`config.mk`:
```
export PLATFORM = ihp-sg13g2
export DESIGN_NAME = ntt_product_sequencer
export DESIGN_NICKNAME = d
export VERILOG_FILES = /design/src/rtl/ntt_product_sequencer.sv
export SDC_FILE = /design/constraint.sdc
export NUM_CORES = 1
export LEC_CHECK = 0
export BUFFER_PORTS_ARGS = -buffer_cell sg13g2_buf_2
export CAP_MARGIN = 30
export CORE_AREA = 20 20 83 86
export DETAILED_ROUTE_END_ITERATION = 16
export DIE_AREA = 0 0 103 106
export PLACE_DENSITY = 0.45
export SETUP_SLACK_MARGIN = 0.1
export SYNTH_ARGS = -nofsm -noshare
export SYNTH_HDL_FRONTEND = slang
export SYNTH_SLANG_ARGS = --single-unit
```
`constraint.sdc`:
```
create_clock -name clock -period 1.19 [get_ports clock]
set_input_delay 0.0595 -clock clock [delete_from_list [all_inputs] [get_ports clock]]
set_output_delay 0.0595 -clock clock [all_outputs]
set_load 0.01 [all_outputs]
```
`src/rtl/ntt_product_sequencer.sv`:
```
// ntt_product_sequencer: stage controller for one NTT-based large-integer product.
// Runs FWD_A -> FWD_B -> PW -> INV -> DONE. It drives each sub-engine through an
// ap_ctrl_hs handshake and presents ap_ctrl_chain upward.
// NUM_FWD=1 selects squaring, which skips FWD_B.
// Optional feature macro: NTT_SEQ_PERF_EN adds a per-stage cycle counter
// (perf_cycles / perf_valid).
//
// state | meaning
// IDLE  | waiting for ap_start
// FWD_A | forward NTT of operand A (fwd_sel=0)
// FWD_B | forward NTT of operand B (fwd_sel=1)
// PW    | pointwise modular multiply
// INV   | inverse NTT
// DONE  | ap_done held until ap_continue
module ntt_product_sequencer #(
    parameter int NUM_FWD = 2,
    parameter int CNT_W   = 32
) (
    input  logic             clock,
    input  logic             reset,
    input  logic             ap_start,
    input  logic             ap_continue,
    output logic             ap_idle,
    output logic             ap_ready,
    output logic             ap_done,
    output logic             fwd_start,
    input  logic             fwd_ready,
    input  logic             fwd_done,
    output logic             fwd_sel,
    output logic             pw_start,
    input  logic             pw_ready,
    input  logic             pw_done,
    output logic             inv_start,
    input  logic             inv_ready,
    input  logic             inv_done,
    output logic [2:0]       stage
`ifdef NTT_SEQ_PERF_EN
    ,
    output logic [CNT_W-1:0] perf_cycles,
    output logic             perf_valid
`endif
);

    typedef enum logic [2:0] {
        S_IDLE  = 3'd0,
        S_FWD_A = 3'd1,
        S_FWD_B = 3'd2,
        S_PW    = 3'd3,
        S_INV   = 3'd4,
        S_DONE  = 3'd5
    } state_t;

    state_t state_q, state_d;
    logic   fwd_start_q, fwd_start_d;
    logic   pw_start_q, pw_start_d;
    logic   inv_start_q, inv_start_d;
    logic   fwd_sel_q, fwd_sel_d;
    logic   ap_ready_q, ap_ready_d;
    logic   ap_done_q, ap_done_d;
    logic   fwd_cmpl, pw_cmpl, inv_cmpl;
    logic   enter;

    // Stage completion: while start is still high, done only counts together with
    // ready. A lone done during issue is an engine protocol error and is ignored.
    always_comb begin
        fwd_cmpl = fwd_start_q ? (fwd_ready & fwd_done) : fwd_done;
        pw_cmpl  = pw_start_q  ? (pw_ready  & pw_done)  : pw_done;
        inv_cmpl = inv_start_q ? (inv_ready & inv_done) : inv_done;
    end

    // Next-state and registered-output computation.
    // Starts are raised only on stage entry, so each engine sees one start per stage.
    always_comb begin
        state_d     = state_q;
        fwd_start_d = fwd_start_q;
        pw_start_d  = pw_start_q;
        inv_start_d = inv_start_q;
        fwd_sel_d   = fwd_sel_q;
        ap_ready_d  = 1'b0;

        unique case (state_q)
            S_IDLE: begin
                if (ap_start) state_d = S_FWD_A;
            end
            S_FWD_A: begin
                if (fwd_start_q && fwd_ready) fwd_start_d = 1'b0;
                if (fwd_cmpl) state_d = (NUM_FWD == 1) ? S_PW : S_FWD_B;
            end
            S_FWD_B: begin
                if (fwd_start_q && fwd_ready) fwd_start_d = 1'b0;
                if (fwd_cmpl) state_d = S_PW;
            end
            S_PW: begin
                if (pw_start_q && pw_ready) pw_start_d = 1'b0;
                if (pw_cmpl) state_d = S_INV;
            end
            S_INV: begin
                if (inv_start_q && inv_ready) inv_start_d = 1'b0;
                if (inv_cmpl) state_d = S_DONE;
            end
            S_DONE: begin
                if (ap_continue) state_d = ap_start ? S_FWD_A : S_IDLE;
            end
            default: state_d = S_IDLE;
        endcase

        enter = (state_d != state_q);
        if (enter) begin
            fwd_start_d = (state_d == S_FWD_A) || (state_d == S_FWD_B);
            pw_start_d  = (state_d == S_PW);
            inv_start_d = (state_d == S_INV);
            fwd_sel_d   = (state_d == S_FWD_B);
            ap_ready_d  = (state_d == S_PW);
        end
        ap_done_d = (state_d == S_DONE);
    end

    // State and output registers; reset drops all starts immediately.
    always_ff @(posedge clock or posedge reset) begin
        if (reset) begin
            state_q     <= S_IDLE;
            fwd_start_q <= 1'b0;
            pw_start_q  <= 1'b0;
            inv_start_q <= 1'b0;
            fwd_sel_q   <= 1'b0;
            ap_ready_q  <= 1'b0;
            ap_done_q   <= 1'b0;
        end else begin
            state_q     <= state_d;
            fwd_start_q <= fwd_start_d;
            pw_start_q  <= pw_start_d;
            inv_start_q <= inv_start_d;
            fwd_sel_q   <= fwd_sel_d;
            ap_ready_q  <= ap_ready_d;
            ap_done_q   <= ap_done_d;
        end
    end

    assign ap_idle   = (state_q == S_IDLE);
    assign ap_ready  = ap_ready_q;
    assign ap_done   = ap_done_q;
    assign fwd_start = fwd_start_q;
    assign pw_start  = pw_start_q;
    assign inv_start = inv_start_q;
    assign fwd_sel   = fwd_sel_q;
    assign stage     = state_q;

`ifdef NTT_SEQ_PERF_EN
    logic [CNT_W-1:0] cnt_q, cnt_d, cnt_inc;
    logic [CNT_W-1:0] perf_cycles_q, perf_cycles_d;
    logic             perf_valid_q, perf_valid_d;
    logic             busy;

    // Per-stage counter. The value latched at exit includes the exit cycle itself.
    always_comb begin
        busy          = (state_q == S_FWD_A) || (state_q == S_FWD_B) ||
                        (state_q == S_PW)    || (state_q == S_INV);
        cnt_inc       = (&cnt_q) ? cnt_q : cnt_q + CNT_W'(1);
        cnt_d         = cnt_q;
        perf_cycles_d = perf_cycles_q;
        perf_valid_d  = 1'b0;
        if (busy) cnt_d = cnt_inc;
        if (busy && enter) begin
            perf_valid_d  = 1'b1;
            perf_cycles_d = cnt_inc;
        end
        if (enter) cnt_d = '0;
    end

    // Counter and reported-value registers.
    always_ff @(posedge clock or posedge reset) begin
        if (reset) begin
            cnt_q         <= '0;
            perf_cycles_q <= '0;
            perf_valid_q  <= 1'b0;
        end else begin
            cnt_q         <= cnt_d;
            perf_cycles_q <= perf_cycles_d;
            perf_valid_q  <= perf_valid_d;
        end
    end

    assign perf_cycles = perf_cycles_q;
    assign perf_valid  = perf_valid_q;
`endif

endmodule

```
`ihp-sg13g2_excerpts/config.mk`:
```
# Excerpt of ihp-sg13g2/config.mk
# A value set with ?= is a default, which the design's own settings replace.
export DONT_USE_CELLS += \
sg13g2_lgcp_1 \
sg13g2_sighold \
sg13g2_slgcp_1 \
sg13g2_dfrbp_2
export MIN_ROUTING_LAYER    ?= Metal2
export MAX_ROUTING_LAYER    ?= Metal5
```
`ihp-sg13g2_excerpts/tech.lef`:
```
# Excerpt of ihp-sg13g2/lef/sg13g2_tech.lef
LAYER Metal2
  TYPE ROUTING ;
  DIRECTION VERTICAL ;
  PITCH 0.48 ;
  WIDTH 0.20 ;
END Metal2
LAYER Metal3
  TYPE ROUTING ;
  DIRECTION HORIZONTAL ;
  PITCH 0.42 ;
  WIDTH 0.20 ;
END Metal3
LAYER Metal4
  TYPE ROUTING ;
  DIRECTION VERTICAL ;
  PITCH 0.48 ;
  WIDTH 0.20 ;
END Metal4
LAYER Metal5
  TYPE ROUTING ;
  DIRECTION HORIZONTAL ;
  PITCH 0.42 ;
  WIDTH 0.20 ;
END Metal5
# Excerpt of ihp-sg13g2/lef/sg13g2_stdcell.lef
SITE CoreSite
  CLASS CORE ;
  SIZE 0.48 BY 3.78 ;
END CoreSite
```
`ihp-sg13g2_excerpts/setRC.tcl`:
```
# Excerpt of ihp-sg13g2/setRC.tcl
# Resistance in kohm and capacitance in pF, per um of wire. Final timing uses extracted values instead.
set_layer_rc -layer Metal2 -resistance 2.53519E-03 -capacitance 1.69121E-04
set_layer_rc -layer Metal3 -resistance 1.54329E-03 -capacitance 1.82832E-04
set_layer_rc -layer Metal4 -resistance 6.31424E-04 -capacitance 1.66454E-04
set_layer_rc -layer Metal5 -resistance 6.84051E-04 -capacitance 8.57431E-05
set_wire_rc -signal -resistance 2.07259E-03 -capacitance 1.73072E-04
set_wire_rc -clock -resistance 2.48603E-03 -capacitance 1.44812E-04
```
`ihp-sg13g2_excerpts/cells.lib`:
```
/* Excerpt of the cell library that the flow read, with its values unchanged. Cells: for some kinds
   of gate, the type with the most total area after synthesis (run 1). It also covers part of the
   worst setup path after synthesis (run 1). Delay tables are given for some arcs of that path. Of
   an arc's conditions, only those that set its delay on the path are kept. Everything else is left
   out. */
/* ihp-sg13g2/lib/sg13g2_stdcell_typ_1p20V_25C.lib */
library (sg13g2_stdcell_typ_1p20V_25C) {
  delay_model : table_lookup;
  capacitive_load_unit (1,pf);
  leakage_power_unit : "1pW";
  time_unit : "1ns";
  voltage_unit : "1V";
  input_threshold_pct_fall : 50;
  input_threshold_pct_rise : 50;
  nom_temperature : 25;
  nom_voltage : 1.2;
  output_threshold_pct_fall : 50;
  output_threshold_pct_rise : 50;
  slew_lower_threshold_pct_fall : 20;
  slew_lower_threshold_pct_rise : 20;
  slew_upper_threshold_pct_fall : 80;
  slew_upper_threshold_pct_rise : 80;
  operating_conditions (sg13g2_stdcell_typ_1p20V_25C) {
    process : 1;
    temperature : 25;
    voltage : 1.2;
  }
  lu_table_template (TIMING_DELAY_7x7ds1) {
    variable_1 : input_net_transition;
    variable_2 : total_output_net_capacitance;
  }
  cell (sg13g2_a21o_1) {
    area : 12.7008;
    cell_leakage_power : 158.296;
    pin (X) {
      direction : "output";
      function : "((A1*A2)+B1)";
      max_capacitance : 0.3;
    }
    pin (A1) {
      direction : "input";
      capacitance : 0.00271758;
      rise_capacitance : 0.00270998;
      fall_capacitance : 0.00272519;
    }
    pin (A2) {
      direction : "input";
      capacitance : 0.00280734;
      rise_capacitance : 0.00285139;
      fall_capacitance : 0.00276328;
    }
    pin (B1) {
      direction : "input";
      capacitance : 0.00263163;
      rise_capacitance : 0.00269596;
      fall_capacitance : 0.00256731;
    }
  }
  cell (sg13g2_a221oi_1) {
    area : 14.5152;
    pin (Y) {
      direction : "output";
      function : "!((A1*A2)+(B1*B2)+C1)";
      max_capacitance : 0.3;
      timing () {
        related_pin : "A2";
        timing_sense : negative_unate;
        timing_type : combinational;
        when : "(A1 * B1 * !B2 * !C1)";
        cell_rise (TIMING_DELAY_7x7ds1) {
          index_1 ("0.0186, 0.0966, 0.174, 0.3294, 0.6408, 1.263, 2.5074");
          index_2 ("0.001, 0.0234, 0.039, 0.0648, 0.108, 0.18, 0.3");
          values ( \
            "0.118621, 0.318279, 0.455509, 0.682144, 1.06126, 1.69295, 2.74547", \
            "0.148888, 0.349803, 0.48724, 0.714417, 1.09371, 1.72585, 2.77782", \
            "0.16945, 0.373222, 0.510878, 0.738071, 1.11769, 1.74922, 2.80309", \
            "0.200227, 0.415539, 0.554807, 0.782205, 1.16219, 1.79458, 2.84683", \
            "0.241427, 0.486626, 0.633852, 0.867223, 1.24912, 1.88153, 2.93511", \
            "0.2868, 0.592015, 0.759565, 1.01333, 1.41199, 2.05194, 3.10514", \
            "0.339234, 0.742133, 0.949066, 1.24206, 1.68704, 2.36914, 3.44898" \
          );
        }
      }
    }
    pin (A1) {
      direction : "input";
      capacitance : 0.00296655;
      rise_capacitance : 0.00294125;
      fall_capacitance : 0.00299185;
    }
    pin (A2) {
      direction : "input";
      capacitance : 0.00300247;
      rise_capacitance : 0.00305076;
      fall_capacitance : 0.00295419;
    }
    pin (B1) {
      direction : "input";
      capacitance : 0.00292453;
      rise_capacitance : 0.00291621;
      fall_capacitance : 0.00293285;
    }
    pin (B2) {
      direction : "input";
      capacitance : 0.00302059;
      rise_capacitance : 0.00308525;
      fall_capacitance : 0.00295594;
    }
    pin (C1) {
      direction : "input";
      capacitance : 0.0028559;
      rise_capacitance : 0.00293337;
      fall_capacitance : 0.00277843;
    }
  }
  cell (sg13g2_and4_1) {
    area : 14.5152;
    cell_leakage_power : 151.909;
    pin (X) {
      direction : "output";
      function : "(A*B*C*D)";
      max_capacitance : 0.3;
    }
    pin (A) {
      direction : "input";
      capacitance : 0.00236977;
      rise_capacitance : 0.0023564;
      fall_capacitance : 0.00238314;
    }
    pin (B) {
      direction : "input";
      capacitance : 0.00249579;
      rise_capacitance : 0.00253026;
      fall_capacitance : 0.00246131;
    }
    pin (C) {
      direction : "input";
      capacitance : 0.00249119;
      rise_capacitance : 0.00253497;
      fall_capacitance : 0.00244741;
    }
    pin (D) {
      direction : "input";
      capacitance : 0.00249915;
      rise_capacitance : 0.00255237;
      fall_capacitance : 0.00244592;
    }
  }
  cell (sg13g2_dfrbpq_1) {
    area : 48.9888;
    cell_leakage_power : 510.516;
    pin (Q) {
      direction : "output";
      function : "IQ";
      max_capacitance : 0.3;
      timing () {
        related_pin : "CLK";
        timing_sense : non_unate;
        timing_type : rising_edge;
        cell_fall (TIMING_DELAY_7x7ds1) {
          index_1 ("0.0186, 0.0966, 0.174, 0.3294, 0.6408, 1.263, 2.5074");
          index_2 ("0.001, 0.0234, 0.039, 0.0648, 0.108, 0.18, 0.3");
          values ( \
            "0.154285, 0.209118, 0.243731, 0.300859, 0.396453, 0.555453, 0.820278", \
            "0.191894, 0.246853, 0.281603, 0.338701, 0.434144, 0.593605, 0.857955", \
            "0.217177, 0.272107, 0.306819, 0.363899, 0.459339, 0.618299, 0.883161", \
            "0.253708, 0.308658, 0.343414, 0.400468, 0.495945, 0.654813, 0.919667", \
            "0.304544, 0.359502, 0.394272, 0.451322, 0.546755, 0.705678, 0.97054", \
            "0.373717, 0.428682, 0.463415, 0.520528, 0.615938, 0.774976, 1.03977", \
            "0.460282, 0.51517, 0.549932, 0.607023, 0.702482, 0.861511, 1.12629" \
          );
        }
      }
    }
    pin (CLK) {
      direction : "input";
      capacitance : 0.00276968;
      rise_capacitance : 0.00296935;
      fall_capacitance : 0.00253673;
    }
    pin (D) {
      direction : "input";
      capacitance : 0.00141962;
      rise_capacitance : 0.00140953;
      fall_capacitance : 0.00142972;
    }
    pin (RESET_B) {
      direction : "input";
      capacitance : 0.00508666;
      rise_capacitance : 0.00509659;
      fall_capacitance : 0.00507838;
    }
    ff (IQ,IQN) {
      clear : "RESET_B'";
      clocked_on : "CLK";
      next_state : "D";
    }
  }
  cell (sg13g2_nand2b_1) {
    area : 9.072;
    cell_leakage_power : 128.618;
    pin (Y) {
      direction : "output";
      function : "!(!A_N*B)";
      max_capacitance : 0.3;
    }
    pin (A_N) {
      direction : "input";
      capacitance : 0.00224218;
      rise_capacitance : 0.0022721;
      fall_capacitance : 0.00221226;
    }
    pin (B) {
      direction : "input";
      capacitance : 0.00302537;
      rise_capacitance : 0.00314371;
      fall_capacitance : 0.00290704;
    }
  }
  cell (sg13g2_or3_1) {
    area : 12.7008;
    pin (X) {
      direction : "output";
      function : "(A+B+C)";
      max_capacitance : 0.3;
      timing () {
        related_pin : "C";
        timing_sense : positive_unate;
        timing_type : combinational;
        cell_rise (TIMING_DELAY_7x7ds1) {
          index_1 ("0.0186, 0.0966, 0.174, 0.3294, 0.6408, 1.263, 2.5074");
          index_2 ("0.001, 0.0234, 0.039, 0.0648, 0.108, 0.18, 0.3");
          values ( \
            "0.0563994, 0.122522, 0.165827, 0.23746, 0.356866, 0.555543, 0.886858", \
            "0.0926472, 0.159668, 0.203109, 0.274635, 0.393988, 0.593737, 0.924488", \
            "0.11542, 0.183625, 0.2273, 0.298759, 0.418055, 0.617061, 0.948263", \
            "0.147481, 0.219189, 0.262248, 0.333426, 0.452762, 0.651883, 0.982768", \
            "0.191863, 0.271665, 0.314704, 0.385793, 0.504485, 0.702911, 1.03452", \
            "0.24877, 0.34367, 0.387653, 0.458886, 0.576995, 0.775897, 1.10679", \
            "0.318569, 0.438842, 0.487525, 0.560107, 0.680719, 0.877619, 1.20917" \
          );
        }
      }
    }
    pin (A) {
      direction : "input";
      capacitance : 0.00259423;
      rise_capacitance : 0.00260481;
      fall_capacitance : 0.00258366;
    }
    pin (B) {
      direction : "input";
      capacitance : 0.00252763;
      rise_capacitance : 0.00256438;
      fall_capacitance : 0.00249088;
    }
    pin (C) {
      direction : "input";
      capacitance : 0.00240308;
      rise_capacitance : 0.00249939;
      fall_capacitance : 0.00230678;
    }
  }
}
```
Use of the excerpt's cells after synthesis (run 1)
instances and area
  cell type                      number  area (µm²)
  dfrbpq_1                       9       440.9
  a21o_1                         5       63.5
  nand2b_1                       7       63.5
  and4_1                         4       58.1
  a221oi_1                       2       29.0
  or3_1                          1       12.7
  types not in the excerpt (18)  46      429.9
  total                          74      1,097.6

Worst setup path after synthesis (run 1), arc by arc
No wires, ideal clock.

start of the path
  path kind = reg2reg
  launch clock arrival = 0.0000 ns

arcs
  cell type  arc       transitions   input slew (ns)  load capacitance (pF)  cell delay (ns)  arrival at the output (ns)
  dfrbpq_1   CLK -> Q  rise -> fall  0.0000           0.0264                 0.2067           0.2067
  and2_1     A -> X    fall -> fall  0.0876           0.0052                 0.0969           0.3036
  a21o_1     A2 -> X   fall -> fall  0.0291           0.0058                 0.1186           0.4223
  a221oi_1   A2 -> Y   fall -> rise  0.0366           0.0114                 0.2180           0.6403
  and4_1     C -> X    rise -> rise  0.2092           0.0025                 0.1990           0.8392
  or3_1      C -> X    rise -> rise  0.0395           0.0014                 0.0673           0.9066

at the end point
  arrival time = 0.9066 ns
  data required time = 1.0741 ns
  path slack = 0.1676 ns

==> results of run 1 <==
registers in the layout (all words and copies together), names as in the netlist:
| name | count |
|---|---|
| stage | 3 |
| ap_done | 1 |
| ap_ready | 1 |
| fwd_sel | 1 |
| fwd_start | 1 |
| inv_start | 1 |
| pw_start | 1 |
layout make-up:
cell class,count,area [sq um]
clock inverter,1,5.44
inverter,5,27.2
clock buffer,3,27.2
sequential,9,448
timing repair buffer,34,318
multi-input combinational,57,590
fill,259,2360
metal layers:
metal | track usage, % | routed length, um | up-vias
Metal1 | - | - | 336
Metal2 | 7.77 | 1150 | 271
Metal3 | 5.63 | 1180 | 12
Metal4 | 0 | 51 | 0
Metal5 | 0 | 0 | -
power groups by stage:
stage / Combinational [W] / Sequential [W] / Clock [W]
4_1_cts: 0.000855 / 0.000662 / 0.000123
3_5_place_dp: 0.000827 / 0.000663 / 0
2_1_floorplan: 0.000513 / 0.000684 / 0
5_1_grt: 0.000982 / 0.000680 / 0.000136
3_3_place_gp: 0.000840 / 0.000659 / 0
6_report: 0.000874 / 0.000667 / 0.000118
cells in the mapped netlist:
cell type / instances
a21o_1: 5
a21oi_1: 1
a221oi_1: 2
a22oi_1: 4
and2_1: 6
and4_1: 4
buf_2: 2
buf_8: 1
dfrbpq_1: 9
inv_1: 5
mux2_1: 1
nand2_1: 4
nand2b_1: 7
nand2b_2: 1
nand3_1: 7
nand3b_1: 1
nor2_1: 7
nor2b_1: 1
nor2b_2: 1
nor4_1: 1
o21ai_1: 1
or2_1: 1
or3_1: 1
xor2_1: 1
worst max-delay path, delay by kind of cell, from the launching register on:
| family | cells | cell delay, ns |
|---|---|---|
| compound gates | 1 | 0.09 |
| buf+inv | 1 | 0.12 |
| simple gates | 4 | 0.52 |
| flops | 1 | 0.20 |
path summary, 6_finish.rpt:
kind                            from        end  slack (ns)  cells past startpoint
hold reg to reg              fwd_sel    fwd_sel        0.32                      1
setup reg to reg           fwd_start   pw_start        0.14                      6
min in group clock           pw_done   stage[0]        0.13                      4
max in group asynchronous      reset  inv_start        0.79                      3
hold / removal                 reset    ap_done        0.11                      2
setup / recovery           fwd_start   pw_start        0.14                      6
per-stage QoR:
stage | hold WS [ns] | std cells | instance area (sq um) | util (%) | setup WS, ns
finish | 0.107 | 109 | 1420 | 37.5 | 0.142
global placement | 0.263 | 102 | 1340 | 35.4 | 0.0926
CTS | 0.0988 | 107 | 1390 | 36.8 | 0.106
detailed placement | 0.267 | 102 | 1340 | 35.4 | 0.0774
floorplan | 0.189 | 74 | 1100 | - | 0.168
global route | 0.109 | 109 | 1420 | 37.5 | 0.0550
cells by family after synthesis:
family,count (synthesis),synth area share [%]
AO/OA/AOI/OAI,13,14.0
XOR/XNOR,1,1.32
buffers and inverters,8,6.28
flip-flops,9,40.2
multiplexers,1,1.65
AND/OR/NAND/NOR,42,36.5
repair_timing:
action | 4_1_cts | 5_1_grt
setup endpoints to repair | 4 | 4
pin swaps | 1 | 3
setup buffers | 1 | 2
hold endpoints to repair | 0 | 0
gates resized for setup | 3 | 5
==> reports/metrics.csv, run 1 <==
metric,value,unit
post-route ant nets,0,
Skew-Pair Late Insertion Delay,0.16,ns
#FFs+latches synth,9,
Slew Limit Fails,0,
overall routing resource usage,3.28,%
Sw Share,32.3,%
result of the run,"finished, final reports clean",
clock network power share,7.1,%
Leak,152,nW
"commonest non-fill, non-tap cell in the layout",buf_2,
"Worst Path Class, Setup",reg -> reg,
Port Buf Inserts,19,
maximum fanout along the worst path,5,
routability cong.,0.490,
largest net degree at the start of global routing,9,
VDD IR max,0.0103,V
routed via count,619,
Worst Skew,0.000936,ns
Routed WL per cell,21.9,um
cts hold-fix bufs,0,
DR vias/cell,5.68,
routed wire length,2380,um
Synthesized Nets,84,
synth top area cells,"dfrbpq_1, a21o_1, nand2b_1, nand3_1, and4_1",
initial drt markers,16,
power share of the sequential group,40.2,%
DRC,0,
clock period minus worst slack,1.05,ns
yosys warns,1,
overall power,0.00166,W
DP Wirelength,2000,um
Final nets,120,
post-synthesis cell type with the largest combined area,dfrbpq_1,
unrepaired setup endpoints after global routing,yes,
"Reg clk slew, reported paths",0.05,ns
drt pass-1 iters,4,
first-pass GRT wire length,3900,um
post-synthesis sequential area ratio,40.2,%
slowest CP cell,dfrbpq_1,
max cap viols,0,
CP Cell Sequence,nand2b_1 > and4_1 > nor2_1 > buf_1 > nand3_1 > a22oi_1,
CTS Root Cell,buf_2,
number of max-fanout violations in the final report,0,
# Taps,0,
Area Overhead vs Synth,28.9,%
initial antenna violation count,0,
crit path capture type,register,
Max Clock Freq,954,MHz
final setup vio count,0,
Mapped Area,1100,sq um
"slowest stage delay, CP",0.20,ns
Worst Tran Pin Value,0.228,ns
CTS tree,built,
layout cell share with drive strength beyond 1,32.1,%
cts bufs inserted,3,
die height,106,um
final period utilization,88.1,%
io pins,20,
CP arrival,1.08,ns
Netlist cell types,24,
number of global-route vias before repair,667,
# diodes,0,
slew margin rel.,90.9,%
syn_area_per_cell,14.8,sq um
Hold Crit Class,in -> async,
depth of the CTS H-tree,1,
Worst EP required,1.22,ns
Sinks on Clock Net,9,
Post-Syn Instances,74,
Starting Density,29.1,%
FP Rows,16,
chip width,103,um
GRT Residual Overflow,0,
Combinational Power Share,52.7,%
Core Area,3770,sq um
net switching power,0.000536,W
Max Buffers Root-to-Sink,2,
PwrDens,1170,nW/um^2
Setup TNS,0,ns
die area,10900,sq um
startpoint types,register,
area share of the largest cell type after synthesis,40.2,%
P_int,0.00112,W
most frequent cells in the layout,"buf_2, buf_1, nand2b_1, nor2_1, nand3_1",
Hold Fails Final Rpt,0,
No activity file was read; power rests on OpenSTA's default activity.
==> run 2: changes to the inputs <==
==> constraint.sdc (replaced) <==
create_clock -name clock -period 1.19 [get_ports clock]
set_input_delay 0.238 -clock clock [delete_from_list [all_inputs] [get_ports clock]]
set_output_delay 0.238 -clock clock [all_outputs]
set_load 0.01 [all_outputs]
==> run 2 against run 1 <==
  * Worst setup slack got worse by 0.034 ns
  * Sequential cell count unchanged
  * Maximum frequency fell by 3.1%
  * Register-to-register slack worse by 0.03 ns
  * Critical path depth unchanged
  * Via count rose by 1.5%
  * Hold slack better by 0.17 ns
  * First-iteration DRC count rose by 75%
  * Sequential power increased by 1%
  * Wire length grew 3.0%
  * Clock skew up 0.0042 ns
  * Clock power about the same
  * Largest cell class unchanged
==> reports/metrics.csv, run 2 (same netlist as run 1, synthesis figures left out) <==
metric,value,unit
clock period minus worst slack,1.08,ns
slew margin rel.,91.3,%
power share of the sequential group,39.3,%
startpoint types,register,
final period utilization,90.9,%
worst reg2reg setup slack,0.11,ns
overall power,0.00172,W
drt pass-1 iters,4,
number of global-route vias before repair,684,
Sw Share,32.4,%
FILL cells,269,
net switching power,0.000557,W
CP Cell Sequence,and2_2 > a21o_1 > a221oi_1 > buf_2 > and4_1 > or3_1,
Worst EP required,1.23,ns
# Taps,0,
Worst Slack Setup Final,0.108,ns
Reg area,448,sq um
initial drt markers,28,
"Worst Path Class, Setup",reg -> reg,
CTS tree,built,
die height,106,um
chip width,103,um
Max Buffers Root-to-Sink,2,
final setup vio count,0,
final core utilization,39.3,%
Area Overhead vs Synth,35.0,%
DR vias/cell,5.41,
number of max-fanout violations in the final report,0,
routed via count,628,
Skew-Pair Late Insertion Delay,0.16,ns
Hold Fails Final Rpt,0,
Setup TNS,0,ns
depth of the CTS H-tree,1,
Worst Tran Pin Value,0.218,ns
unrepaired setup endpoints after global routing,yes,
crit path capture type,register,
DRC,0,
"Reg clk slew, reported paths",0.06,ns
Leak,146,nW
layout cell share with drive strength beyond 1,31.9,%
Slew Limit Fails,0,
routability cong.,0.490,
CTS Root Cell,buf_2,
cts bufs inserted,3,
largest net degree at the start of global routing,9,
most frequent cells in the layout,"buf_2, buf_1, nand2b_1, nand3_1, inv_1",
Routed WL per cell,21.2,um
Sinks on Clock Net,9,
Final Cell Area,1480,sq um
Worst Skew,0.00516,ns
Combinational Power Share,53.9,%
Starting Density,29.1,%
DP Wirelength,2020,um
Port Buf Inserts,19,
max cap viols,0,
die area,10900,sq um
PwrDens,1160,nW/um^2
slowest CP cell,dfrbpq_2,
VDD IR max,0.00798,V
"commonest non-fill, non-tap cell in the layout",buf_2,
post-route ant nets,0,
io pins,20,
max reg flops,3,
Core Area,3770,sq um
Multi-input gate area,597,sq um
overall routing resource usage,3.26,%
result of the run,"finished, final reports clean",
Final nets,127,
first-pass GRT wire length,3950,um
Max Clock Freq,924,MHz
"slowest stage delay, CP",0.23,ns
dpl ws,0.00924,ns
routed wire length,2450,um
GRT Residual Overflow,0,
maximum fanout along the worst path,5,
CP arrival,1.12,ns
# diodes,0,
FP Rows,16,
Hold Crit Class,in -> async,
placed cell areas,1350,sq um
clock network power share,6.8,%
P_int,0.00116,W
initial antenna violation count,0,
[run 2: final timing paths]
kind,cells after the start,end,startpoint
worst max register to register,6,fwd_start,stage[0]
worst max-delay path,6,fwd_start,stage[0]
worst min register to register,1,fwd_sel,fwd_sel
min in group clock,4,stage[0],pw_done
max in group asynchronous,3,fwd_sel,reset
worst min-delay path,2,ap_done,reset
[run 2: final cells by class]
class                   count  share of cell area [%]
clock buffers               3                    1.84
clock inverters             1                   0.367
inverters                   5                    1.84
multi-input cells          57                    40.3
flip-flops and latches      9                    30.2
repair buffers             41                    25.5
[run 2: power by group through the flow]
stage | clock network, W | logic [W] | registers (W)
3_3_place_gp | 0 | 0.000805 | 0.000676
6_report | 0.000116 | 0.000927 | 0.000675
3_5_place_dp | 0 | 0.000798 | 0.000677
2_1_floorplan | 0 | 0.000513 | 0.000684
4_1_cts | 0.000119 | 0.000821 | 0.000674
5_1_grt | 0.000136 | 0.00103 | 0.000689
[run 2: repair_timing]
item / in CTS / in global routing
endpoints found under the setup margin: 4 / 4
setup buffers: 1 / 5
resized for setup: 2 / 9
pin swaps: 1 / 3
hold buffers: 0 / 0
[run 2: through the flow]
step / hold slack [ns] / instances
floorplan: 0.309 / 74
global placement: 0.299 / 106
detailed placement: 0.303 / 106
CTS: 0.280 / 111
global route: 0.277 / 116
finish: 0.282 / 116
[run 2: per-layer routing]
metal	track usage (%)	wire, um	up-vias
Metal1	-	-	350
Metal2	8.23	1340	276
Metal3	5.23	1110	2
Metal4	0	4	0
Metal5	0	0	-
[run 2: critical path: cells and delay by family, from the launching register on]
family	cells	cell delay [ns]
buffers and inverters	1	0.12
AO/OA/AOI/OAI	2	0.26
flip-flops	1	0.23
AND/OR/NAND/NOR	3	0.35
==> run 3: changes to the inputs <==
- clock period: 1.19 -> 1.3 ns (I/O delays scaled with it)
==> run 3 against run 2 <==
  * Register-to-register slack improved by 0.09 ns
  * First-iteration DRC count increased by 64%
  * Clock-buffer cell count unchanged
  * Via count decreased by 8.3%
  * Final area decreased by 8.9%
  * Sequential cell count unchanged
  * Utilization decreased by 3.5 points
  * Die area unchanged
  * Hold slack improved by 0.021 ns
  * Wire length increased by 0.86%
  * Global-route usage about the same
  * Total power decreased by 16%
  * Critical endpoint unchanged
  * Largest cell class unchanged
  * Largest power group unchanged
==> reports/metrics.csv, run 3 (same netlist as run 1, synthesis figures left out) <==
metric,value,unit
result of the run,"finished, final reports clean",
max cap viols,0,
largest net degree at the start of global routing,9,
chip width,103,um
most frequent cells in the layout,"buf_2, buf_1",
cts bufs inserted,3,
Worst Tran Pin Value,0.229,ns
worst r2r src,stage[1],
buffers plus inverters on the worst setup path,1,
overall power,0.00145,W
Max Buffers Root-to-Sink,2,
routability cong.,0.506,
CP Cell Sequence,buf_2 > nor2_1 > and4_1 > nor4_1 > a221oi_1 > or3_1,
Hold Fails Final Rpt,0,
"Reg clk slew, reported paths",0.05,ns
Routed WL per cell,23.6,um
"commonest non-fill, non-tap cell in the layout",buf_2,
Max Clock Freq,911,MHz
Sinks on Clock Net,9,
Reg area,445,sq um
# diodes,0,
drt pass-1 iters,4,
DP Wirelength,2060,um
PwrDens,1070,nW/um^2
depth of the CTS H-tree,1,
DR vias/cell,5.49,
FP Rows,16,
Slew Limit Fails,0,
Hold Crit Class,in -> async,
overall routing resource usage,3.29,%
Area Overhead vs Synth,23.0,%
startpoint types,register,
worst setup path startpoint,stage[1],
cell family with most CP delay,simple AND/OR/NAND/NOR gates,
post-route ant nets,0,
# Taps,0,
GRT Residual Overflow,0,
slew margin rel.,90.9,%
Final Cell Area,1350,sq um
Worst EP required,1.35,ns
"Worst Path Class, Setup",reg -> reg,
number of global-route vias before repair,668,
FILL cells,268,
Skew-Pair Late Insertion Delay,0.16,ns
initial antenna violation count,0,
VDD IR max,0.00811,V
unrepaired setup endpoints after global routing,no,
placed cell areas,1300,sq um
slowest CP cell,dfrbpq_2,
DRC,0,
Leak,153,nW
final core utilization,35.8,%
clock period minus worst slack,1.10,ns
crit path capture type,register,
Core Area,3770,sq um
CP arrival,1.15,ns
CTS Root Cell,buf_2,
Starting Density,29.1,%
die area,10900,sq um
Multi-input gate area,588,sq um
CTS tree,built,
die height,106,um
routed wire length,2480,um
"slowest stage delay, CP",0.23,ns
final period utilization,84.5,%
first-pass GRT wire length,3900,um
Final nets,116,
routed via count,576,
layout cell share with drive strength beyond 1,27.6,%
number of max-fanout violations in the final report,0,
Port Buf Inserts,19,
Setup TNS,0,ns
initial drt markers,46,
maximum fanout along the worst path,7,
Worst Skew,0.000383,ns
max reg flops,3,
cts hold-fix bufs,0,
io pins,20,
final setup vio count,0,
run 3: final timing paths:
kind	endpoint	slack, ns	depth (start not counted)
worst max-delay path	fwd_start	0.20	6
worst min-delay path	ap_done	0.30	2
worst max register to register	fwd_start	0.20	6
worst min register to register	fwd_sel	0.32	1
max in group asynchronous	fwd_start	0.71	3
min in group clock	fwd_sel	0.32	1
run 3: power breakdown:
group | internal (W) | switching (W)
clock | 0.0000481 | 0.0000597
sequential | 0.000550 | 0.0000642
combinational | 0.000364 | 0.000362
total | 0.000962 | 0.000486
run 3: area by class of cell:
cell class                 count  share of cell area [%]
timing repair buffer          30                    19.1
clock inverter                 1                   0.403
multi-input combinational     57                    43.5
clock buffer                   3                    2.02
sequential                     9                    32.9
inverter                       5                    2.02
run 3: layer usage:
| metal | routed length (um) | vias to the layer above | share of wire, % | global-route usage [%] |
|---|---|---|---|---|
| Metal5 | 0 | - | 0 | 0 |
| Metal4 | 10 | 0 | 0.40 | 0 |
| Metal3 | 1110 | 2 | 45 | 5.20 |
| Metal2 | 1350 | 249 | 55 | 8.46 |
| Metal1 | - | 325 | - | - |
run 3: worst reg2reg max path: stages (launching register included):
cell and delay (ns):
dfrbpq_2 0.23, buf_2 0.14, nor2_1 0.07, and4_1 0.12
nor4_1 0.16, a221oi_1 0.12, or3_1 0.15
run 3: repair_timing:
action,in CTS,in global routing
resized for setup,0,2
endpoints found under the setup margin,0,4
setup buffers,0,1
run 3: metrics by stage:
step | hold WS [ns] | std cells | setup WS, ns
global placement | 0.301 | 100 | 0.0418
detailed placement | 0.305 | 100 | 0.0477
global route | 0.299 | 105 | 0.114
CTS | 0.300 | 104 | 0.116
floorplan | 0.309 | 74 | 0.231
finish | 0.302 | 105 | 0.202
